$ cat src/rtl/shift_reg_ctrl_pkg.sv
// Shared types for shift_reg_ctrl: FSM state encoding and beat-counter sizing.
package shift_reg_ctrl_pkg;

    typedef enum logic [1:0] {
        ST_IDLE  = 2'b00,
        ST_SHIFT = 2'b01,
        ST_PAR   = 2'b10,
        ST_DONE  = 2'b11
    } state_t;

    function automatic int cnt_width(input int width);
        return (width < 2) ? 1 : $clog2(width);
    endfunction

endpackage

$ cat src/rtl/shift_reg_core.sv
// WIDTH-bit load/shift register: parallel load has priority over right shift with zero fill.
module shift_reg_core #(
    parameter int WIDTH = 4
) (
    input  logic             i_clk,
    input  logic             i_rst,
    input  logic             i_load,
    input  logic             i_shift,
    input  logic [WIDTH-1:0] i_din,
    output logic [WIDTH-1:0] o_q
);

    logic [WIDTH-1:0] r_q;

    always_ff @(posedge i_clk or posedge i_rst) begin
        if (i_rst) begin
            r_q <= '0;
        end else if (i_load) begin
            r_q <= i_din;
        end else if (i_shift) begin
            r_q <= {1'b0, r_q[WIDTH-1:1]};
        end
    end

    assign o_q = r_q;

endmodule

$ cat src/rtl/shift_reg_ctrl.sv
// Parallel-in, LSB-first serial-out controller around shift_reg_core.
// Define SHIFT_REG_CTRL_PARITY_EN to append an even-parity beat after the data beats.
module shift_reg_ctrl
    import shift_reg_ctrl_pkg::*;
#(
    parameter int WIDTH = 4
) (
    input  logic             clk,
    input  logic             reset,
    input  logic             in_valid,
    input  logic [WIDTH-1:0] din,
    output logic             in_ready,
    output logic             sout,
    output logic             sout_valid,
    input  logic             sout_ready,
    output logic             busy,
    output logic             done,
    output logic [WIDTH-1:0] par_out
);

    localparam int            CW   = cnt_width(WIDTH);
    localparam logic [CW-1:0] LAST = CW'(WIDTH - 1);

    state_t           r_state;
    logic [CW-1:0]    r_cnt;
    logic             w_accept;
    logic             w_beat;
    logic             w_last;
    logic [WIDTH-1:0] w_q;

    assign w_accept = in_valid && (r_state == ST_IDLE);
    assign w_beat   = (r_state == ST_SHIFT) && sout_ready;
    assign w_last   = (r_cnt == LAST);

    shift_reg_core #(.WIDTH(WIDTH)) u_core (
        .i_clk   (clk),
        .i_rst   (reset),
        .i_load  (w_accept),
        .i_shift (w_beat),
        .i_din   (din),
        .o_q     (w_q)
    );

    // Counter holds at LAST on the final beat so it never needs a WIDTH-valued code.
    always_ff @(posedge clk or posedge reset) begin
        if (reset) begin
            r_state <= ST_IDLE;
            r_cnt   <= '0;
        end else begin
            case (r_state)
                ST_IDLE: begin
                    if (in_valid) begin
                        r_state <= ST_SHIFT;
                        r_cnt   <= '0;
                    end
                end
                ST_SHIFT: begin
                    if (sout_ready) begin
                        if (w_last) begin
`ifdef SHIFT_REG_CTRL_PARITY_EN
                            r_state <= ST_PAR;
`else
                            r_state <= ST_DONE;
`endif
                        end else begin
                            r_cnt <= r_cnt + CW'(1);
                        end
                    end
                end
                ST_PAR: begin
`ifdef SHIFT_REG_CTRL_PARITY_EN
                    if (sout_ready) begin
                        r_state <= ST_DONE;
                    end
`else
                    r_state <= ST_IDLE;
`endif
                end
                ST_DONE: r_state <= ST_IDLE;
                default: r_state <= ST_IDLE;
            endcase
        end
    end

`ifdef SHIFT_REG_CTRL_PARITY_EN
    logic r_parity;

    always_ff @(posedge clk or posedge reset) begin
        if (reset) begin
            r_parity <= 1'b0;
        end else if (w_accept) begin
            r_parity <= ^din;
        end
    end

    assign sout       = ((r_state == ST_SHIFT) && w_q[0]) ||
                        ((r_state == ST_PAR) && r_parity);
    assign sout_valid = (r_state == ST_SHIFT) || (r_state == ST_PAR);
`else
    assign sout       = (r_state == ST_SHIFT) && w_q[0];
    assign sout_valid = (r_state == ST_SHIFT);
`endif

    assign in_ready = (r_state == ST_IDLE);
    assign busy     = (r_state != ST_IDLE);
    assign done     = (r_state == ST_DONE);
    assign par_out  = w_q;

endmodule

$ cat config.mk
export PLATFORM = ihp-sg13g2
export DESIGN_NAME = shift_reg_ctrl
export DESIGN_NICKNAME = d
export VERILOG_FILES = /design/src/rtl/shift_reg_ctrl_pkg.sv /design/src/rtl/shift_reg_core.sv /design/src/rtl/shift_reg_ctrl.sv
export SDC_FILE = /design/constraint.sdc
export NUM_CORES = 1
export LEC_CHECK = 0
export ABC_CLOCK_PERIOD_IN_PS = 1650
export BUFFER_PORTS_ARGS = -buffer_cell sg13g2_buf_2
export CORE_AREA = 20 20 83 86
export DETAILED_ROUTE_END_ITERATION = 16
export DIE_AREA = 0 0 103 106
export PLACE_DENSITY_LB_ADDON = 0.25
export SLEW_MARGIN = 30
export SYNTH_ARGS = -nofsm -noshare
export SYNTH_HDL_FRONTEND = slang
export SYNTH_SLANG_ARGS = --single-unit
$ cat constraint.sdc
create_clock -name clk -period 1.65 [get_ports clk]
set_input_delay 0.0825 -clock clk [delete_from_list [all_inputs] [get_ports clk]]
set_output_delay 0.0825 -clock clk [all_outputs]
set_load 0.005 [all_outputs]
==> impl_results.md, run 1 <==
- Status: completed
- Max-cap violations: 0
- Vias in the first global route: around 450
- CP max FO: 8
- Post-synthesis sequential area ratio: 45.3%
- Final setup viols: 0
- # DRC: 0
- Inserted Clock Buffers: 3
- Site row count: 16
- Initial DRC Count: 42
- Ranking of synthesized cells by area: dfrbpq_1, buf_16, o21ai_1
- CTS tree: built
- Clock skew: ~0.00044 ns
- Register clock-pin slew on the reported worst setup and hold paths: roughly 0.05 ns
- Unrepaired setup endpoints after global routing: no
- Fraction of layout cells with a size suffix above 1: approximately a third
- DIE AREA: between 10,000 and 15,000 µm²
- Worst-skew pair later-pin latency: approximately 0.15 ns
- Global route total overflow: 0
- Hold crit path type: in -> reg
- Worst-margin pin slew: 0.228 ns
- Post-CTS Hold Buffers: 0
- Pins Over Slew Limit: 0
- Placer Congestion: ~0.48
- Layout Area Growth over Synthesis: 13.6%
- Ys flop type: dfrbpq_1
- Tcrit/Tclk final: between 50% and 60%
- Synthesized area per cell: between 15 and 20 µm²
- Synth top cells by count: dfrbpq_1, inv_1, o21ai_1
- Yosys reg bits: 8
- DR pass1 iterations: 4
- Clock Root Buffer: buf_2
- Leak pwr: 175 nW
- Mapped Area: ~870 µm²
- Hpwl dp: 1500 µm
- Max transition margin: between 90% and 100%
- ANT nets after route: 0
- Reg2reg path depth: 4
- Yosys warns: 1
- Total Wirelength: 1850 µm
- Fin nets: a little over 80
- Setup TNS: 0 ns
- Tap cells: 0
- WP data required: approximately 1.6 ns
- First-pass GRT wire length: between 2000 and 3000 µm
- Cts repair resizes: 0
- Sink Count: 8
- Worst Path Class, Setup: reg -> out
- Syn nets: between 60 and 70
- Reg2reg setup slack: just under 0.8 ns
- Starting density of the core: 22.9%
- Fin. Hold Viols: 0
- Core area: ~3800 µm²
- Tmin final: between 0.9 and 1 ns
- Max-fanout violation count: 0
- Synth area leader: dfrbpq_1
- Post-Syn Instances: 53
- Synth top area share: roughly 45%
- VDD IR-drop max: roughly 3.2 mV
- Inserted Diodes: 0
- Reg-to-reg endpoint: u_core.o_q[0]$_DFFE_PP0P_
- FMAX: roughly 1100 MHz
- I/O Buffers: 16
- Global Route Usage Sum: 2.63%
- Clock Path Buffers: 2
- Setup crit start kind: flip-flop
- Die Span X: 103 µm
- Vias per inst: around 5.9
- Via count: about 430
- Ports: 17
- Avg WL per Cell: between 20 and 30 µm
- Setup slack after layout: 0.734 ns
- WP data arrival: around 0.83 ns
- Setup Buffers After CTS: 0
- CP endpoint kind: output port
- Largest net degree at the start of global routing: 9
- Hold EP: u_core.o_q[0]$_DFFE_PP0P_
- Htree depth: 1
- R2r startpoint: r_state[1]$_DFFE_PP0P_
- Initial antenna violation count: 0
- Worst Hold Depth: 3
- Die span in y: 106 µm
- Source of the worst hold timing path: din[0]
- Pre-CTS WS: between 0.7 and 0.8 ns
- Netlist cell types: 23
- Pwr Density: 825 nW/µm²
==> state kept, by name (all words and copies together) (netlist names) <==
register,flops
u_core.o_q,4
r_state,2
r_cnt,2
==> power breakdown <==
part | switching [mW] | internal, mW
Clock | 0.0389 | 0.0359
Combinational | 0.151 | 0.156
Sequential | 0.0468 | 0.382
Total | 0.237 | 0.574
==> metrics by stage <==
step | hold slack (ns) | util [%] | power [mW] | instances | cell area (µm²)
floorplan | 0.185 | - | 0.656 | 53 | 865
global placement | 0.289 | 25.3 | 0.741 | 69 | 956
detailed placement | 0.294 | 25.3 | 0.747 | 69 | 956
CTS | 0.135 | 26.1 | 0.821 | 72 | 983
global route | 0.148 | 26.1 | 0.873 | 72 | 983
finish | 0.144 | 26.1 | 0.811 | 72 | 983
==> kinds of logic (layout without fill, tap and decap cells) <==
logic type	after synthesis	after routing	share of synthesized area, %
buffers and inverters	11	30	14.3
and+or+nand+nor	20	20	23.1
AOI/OAI and AO/OA	13	13	15.3
muxes	1	1	2.10
DFF	8	8	45.3
==> placed cells by master (no fill, tap or decap), drive strengths merged <==
cell    instances
nor2b           3
nor3            2
dfrbpq          8
nand2           2
nor4            1
nor2            5
or2             1
o21ai           5
nand2b          2
and4            1
and2            1
buf            21
a221oi          1
inv             9
nand3b          2
a21o            1
a21oi           3
a22oi           3
mux2            1
==> layer usage <==
layer	part of all wire, %	routed length [µm]	up-vias	GRT usage (%)
Metal1	-	-	222	-
Metal2	56	1040	193	7.08
Metal3	40	732	10	3.65
Metal4	4.3	80	0	0.368
Metal5	0	0	-	0
==> worst max path at each step <==
stage	from	end	slack, ns	cells past startpoint
3_5_place_dp	r_state[1]$_DFFE_PP0P_	u_core.o_q[0]$_DFFE_PP0P_	0.79	4
5_1_grt	r_state[1]$_DFFE_PP0P_	in_ready	0.66	4
2_1_floorplan	r_state[1]$_DFFE_PP0P_	u_core.o_q[0]$_DFFE_PP0P_	0.99	4
6_report	r_state[1]$_DFFE_PP0P_	in_ready	0.73	4
4_1_cts	r_state[1]$_DFFE_PP0P_	in_ready	0.72	4
3_3_place_gp	r_state[1]$_DFFE_PP0P_	u_core.o_q[0]$_DFFE_PP0P_	0.79	4
==> worst max-delay path, stage by stage, from the launching register on <==
cell	delay [ns]
dfrbpq_1	0.21
buf_1	0.21
or2_2	0.16
inv_1	0.03
buf_2	0.07
==> layout make-up <==
type / instances / area [µm²]
fillers: 282 / 2790
flip-flops and latches: 8 / 392
multi-input cells: 34 / 350
repair buffers: 18 / 160
inverters: 9 / 54.4
clock buffers: 3 / 27.2
Power figures use the tool's default switching activity.
==> run 2: changes to the inputs <==
ABC_CLOCK_PERIOD_IN_PS = 900   (was 1650)
clock period = 0.9 ns   (was 1.65 ns; I/O delays follow)
==> run 2 against run 1 <==
  * Critical path depth stayed put
  * Global-route usage is 0.096 points lower
  * Highest routed layer unchanged
  * Cell count is 2.8% higher
  * Critical path type unchanged
  * Largest cell class unchanged
  * Largest power group unchanged
==> impl_results.md, run 2 (synthesis results as in run 1) <==
- Status: completed
- Avg WL per Cell: around 24 µm
- Fraction of layout cells with a size suffix above 1: approximately a third
- Worst-margin pin slew: about 0.24 ns
- Clock Root Buffer: buf_2
- Global route total overflow: 0
- Htree depth: 1
- Die span in y: approximately 110 µm
- Global Route Usage Sum: between 2 and 3%
- Crit path buffers/inverters: 3
- Leak pwr: roughly 180 nW
- Fin. Hold Viols: 0
- Max transition margin: about 90%
- CTS tree: built
- Delay-heaviest family, CP: buffers and inverters
- Inserted Diodes: 0
- Commonest non-fill, non-tap cell in the layout: buf_2
- Multi-input logic area: between 300 and 400 µm²
- Clock Path Buffers: 2
- Ports: 17
- Layout Area Growth over Synthesis: 15.5%
- ANT nets after route: 0
- Storage cell area: between 300 and 400 µm²
- Max-fanout violation count: 0
- # DRC: 0
- WP data required: between 0.8 and 0.9 ns
- Cts repair resizes: 0
- CP max FO: 8
- Setup Buffers After CTS: 0
- Hpwl dp: around 1400 µm
- # fillers: 267
- Reg2reg setup slack: roughly 0.12 ns
- Worst Path Class, Setup: reg -> out
- Die Span X: a little over 100 µm
- Setup crit start kind: flip-flop
- Hold crit path type: in -> reg
- Unrepaired setup endpoints after global routing: no
- DR pass1 iterations: 4
- Inserted Clock Buffers: 3
- Tmin final: between 0.7 and 0.8 ns
- Tap cells: 0
- Sink Count: 8
- CP dominant cell by count: buf_2
- Initial antenna violation count: 0
- WP data arrival: ~0.75 ns
- DIE AREA: approximately 11,000 µm²
- CP endpoint kind: output port
- Setup TNS: 0 ns
- CP max stage cell: dfrbpq_1
- Worst-skew pair later-pin latency: roughly 0.15 ns
- Post-Place Cells: 71
- Clock skew: 0.0000733 ns
- Largest net degree at the start of global routing: 9
- Via count: between 400 and 500
- Final setup viols: 0
- CP Cell Sequence: buf_2 > or2_2 > inv_1 > buf_2
- VDD IR-drop max: about 3.5 mV
- Register clock-pin slew on the reported worst setup and hold paths: 0.05 ns
- Tcrit/Tclk final: approximately 88%
- I/O Buffers: 16
- Pwr Density: approximately 1500 nW/µm²
- Vias in the first global route: roughly 460
- First-pass GRT wire length: 2890 µm
- Number of flip-flops in the largest register: 4
- Site row count: 16
- Vias per inst: 5.72
- Core area: ~3800 µm²
- Most frequent cells in the layout: buf_2, inv_1, dfrbpq_1
- Post-CTS Hold Buffers: 0
- Starting density of the core: 22.9%
- Pins Over Slew Limit: 0
- Fin nets: between 80 and 90
- Slowest stage delay, CP: roughly 0.19 ns
- Post-Layout Cell Count: 74
- Total Wirelength: approximately 1800 µm
- Placer Congestion: around 0.48
- Max-cap violations: 0
- FMAX: roughly 1300 MHz
- Initial DRC Count: 20
run 2: per-stage QoR:
stage | hold WS, ns | worst slack (ns) | util [%] | area [µm²] | power (mW)
after detailed placement | 0.261 | 0.137 | 25.8 | 973 | 1.38
after CTS | 0.0965 | 0.0879 | 26.5 | 1000 | 1.53
final | 0.105 | 0.107 | 26.5 | 1000 | 1.50
after global routing | 0.109 | 0.0293 | 26.5 | 1000 | 1.63
after global placement | 0.251 | 0.148 | 25.8 | 973 | 1.38
after floorplan | 0.148 | 0.235 | - | 865 | 1.20
run 2: cell type report:
cell class | count | area share [%]
flip-flops and latches | 8 | 39.2
multi-input cells | 34 | 35.0
repair buffers | 20 | 17.6
inverters | 9 | 5.44
clock buffers | 3 | 2.72
run 2: final timing paths:
| path | cells past startpoint | start | end |
|---|---|---|---|
| min | 3 | din[0] | u_core.o_q[0]$_DFFE_PP0P_ |
| min reg2reg | 2 | u_core.o_q[2]$_DFFE_PP0P_ | u_core.o_q[2]$_DFFE_PP0P_ |
| max reg2reg | 4 | r_state[1]$_DFFE_PP0P_ | u_core.o_q[0]$_DFFE_PP0P_ |
| max in group asynchronous | 2 | reset | u_core.o_q[0]$_DFFE_PP0P_ |
| min in group asynchronous | 2 | reset | u_core.o_q[3]$_DFFE_PP0P_ |
| max | 4 | r_state[1]$_DFFE_PP0P_ | in_ready |
run 2: worst min-delay path, cell delays in order:
cell      delay (ns)
buf_2           0.06
nor3_2          0.03
a221oi_1        0.06
run 2: report_power, final:
| group | switching [mW] | internal, mW | total [mW] |
|---|---|---|---|
| Combinational | 0.275 | 0.298 | 0.572 |
| Sequential | 0.0827 | 0.700 | 0.783 |
| Clock | 0.0810 | 0.0660 | 0.147 |
| Total | 0.438 | 1.06 | 1.50 |
run 2: per-layer routing:
metal | track usage [%] | vias up | routed length [µm]
Metal1 | - | 226 | -
Metal2 | 6.85 | 193 | 1030
Metal3 | 3.75 | 4 | 736
Metal4 | 0 | 0 | 8
Metal5 | 0 | - | 0
==> run 3: changes to the inputs <==
BUFFER_PORTS_ARGS = not set   (was -buffer_cell sg13g2_buf_2)
DONT_BUFFER_PORTS = 1   (was not set)
==> run 3 against run 2 <==
  * Clock skew up 0.00087 ns
  * Routed wire length down 6.8%
  * Cell count down 22%
  * First-iteration DRC count down 65%
  * Via count down 14%
  * Non-clock buffer count down 16
  * Maximum frequency up 1.6%
  * Power down 9.2%
  * Sequential share of layout area up 6.2 points
  * Worst hold slack worse by 0.068 ns
  * Critical path type unchanged
  * Largest cell class unchanged
==> impl_results.md, run 3 (synthesis results as in run 1) <==
- Tmin final: just under 0.8 ns
- Total Wirelength: 1650 µm
- Die span in y: 106 µm
- Max-cap violations: 0
- Sink Count: 8
- Pins Over Slew Limit: 0
- Hold crit path type: in -> reg
- Htree depth: 1
- I/O Buffers: 0
- Crit path launch: r_state[0]$_DFFE_PP0P_
- Inserted Clock Buffers: 3
- Setup TNS: 0 ns
- Global Route Usage Sum: under 10%
- Fin nets: just under 70
- CTS tree: built
- Leak pwr: approximately 180 nW
- Clock skew: 0.000948 ns
- Initial antenna violation count: 0
- WP data arrival: ~0.74 ns
- Via count: around 360
- Inserted Diodes: 0
- Pwr Density: 1580 nW/µm²
- Layout Area Growth over Synthesis: -0.210%
- Clock Root Buffer: buf_2
- WP data required: 0.85 ns
- Pre-CTS WS: between 0.1 and 0.15 ns
- Source of the worst hold timing path: din[0]
- Cell Area, Placed: between 800 and 900 µm²
- Ports: 17
- Worst Path Class, Setup: reg -> out
- # DRC: 0
- Initial DRC Count: 7
- # fillers: 275
- Site row count: 16
- ANT nets after route: 0
- Global route total overflow: 0
- Clock Path Buffers: 2
- Register clock-pin slew on the reported worst setup and hold paths: approximately 0.050 ns
- Final Instance Area: about 860 µm²
- Max-fanout violation count: 0
- Placer Congestion: between 0.4 and 0.5
- Max transition margin: about 90%
- Setup slack after layout: 0.119 ns
- DIE AREA: around 11,000 µm²
- Core area: around 3800 µm²
- Tcrit/Tclk final: 86.8%
- Unrepaired setup endpoints after global routing: no
- Number of flip-flops in the largest register: 4
- Vias in the first global route: between 300 and 400
- Avg WL per Cell: around 28 µm
- Reg2reg setup slack: ~0.12 ns
- Fin. Hold Viols: 0
- R2r startpoint: r_state[0]$_DFFE_PP0P_
- Setup Buffers After CTS: 0
- Total power: 1.36 mW
- First-pass GRT wire length: 2640 µm
- DR pass1 iterations: 3
- Largest net degree at the start of global routing: 9
- Worst-skew pair later-pin latency: approximately 0.15 ns
- Starting density of the core: 22.9%
- Final setup viols: 0
- Fraction of layout cells with a size suffix above 1: around 16%
- Vias per inst: ~6.2
- Status: completed
- Tap cells: 0
- VDD IR-drop max: roughly 5.3 mV
- Setup crit start kind: flip-flop
- CP endpoint kind: output port
- Die Span X: ~100 µm
- Worst-margin pin slew: approximately 0.23 ns
- CP max FO: 8
- FMAX: 1280 MHz
- Hpwl dp: ~1300 µm
- Most frequent cells in the layout: inv_1, dfrbpq_1, o21ai_1
- Finished Core Util: 22.9%
## run 3: cell count changes in the layout (fill, tap and decap cells not counted), sizes merged
cell / previous run / this run
buf: 23 / 6
dlygate4sd3: 0 / 1
## run 3: cell type report
type	count	area (µm²)	area share, %
Multi-Input combinational cell	34	350	40.5
Timing Repair Buffer	4	39.9	4.62
Sequential cell	8	392	45.4
Inverter	9	54.4	6.30
Clock buffer	3	27.2	3.15
## run 3: path summary, 6_finish.rpt
kind / endpoint / depth (start not counted)
worst max-delay path: sout / 3
worst min-delay path: u_core.o_q[0]$_DFFE_PP0P_ / 2
worst max register to register: u_core.o_q[2]$_DFFE_PP0P_ / 4
worst min register to register: r_state[1]$_DFFE_PP0P_ / 1
max in group asynchronous: u_core.o_q[2]$_DFFE_PP0P_ / 1
min in group asynchronous: u_core.o_q[1]$_DFFE_PP0P_ / 1
## run 3: power breakdown
group	switching [mW]	total [mW]	internal [mW]
combinational	0.217	0.409	0.192
clock	0.0768	0.143	0.0660
sequential	0.112	0.812	0.701
## run 3: critical path: stages (launching register included)
cell and delay [ns]:
dfrbpq_1 0.26, inv_1 0.09, nor2_2 0.11, and2_1 0.13
## run 3: metrics by stage
step | std cells | hold WS, ns
final | 58 | 0.0363
after detailed placement | 54 | 0.155
after floorplan | 53 | 0.148
after CTS | 58 | 0.0240
after global placement | 54 | 0.154
after global routing | 58 | 0.0400
## run 3: what timing repair did
action                                 4_1_cts  5_1_grt
setup endpoints to repair                    0        0
hold buffers                                 1        0
endpoints found under the hold margin        1        0
resized for setup                            0        0
## run 3: metal layers
| metal | vias to the layer above | global-route usage [%] | routed length, µm |
|---|---|---|---|
| Metal2 | 169 | 5.75 | 863 |
| Metal4 | 0 | 0 | 0 |
| Metal3 | 0 | 4.05 | 785 |
| Metal5 | - | 0 | 0 |
| Metal1 | 193 | - | - |
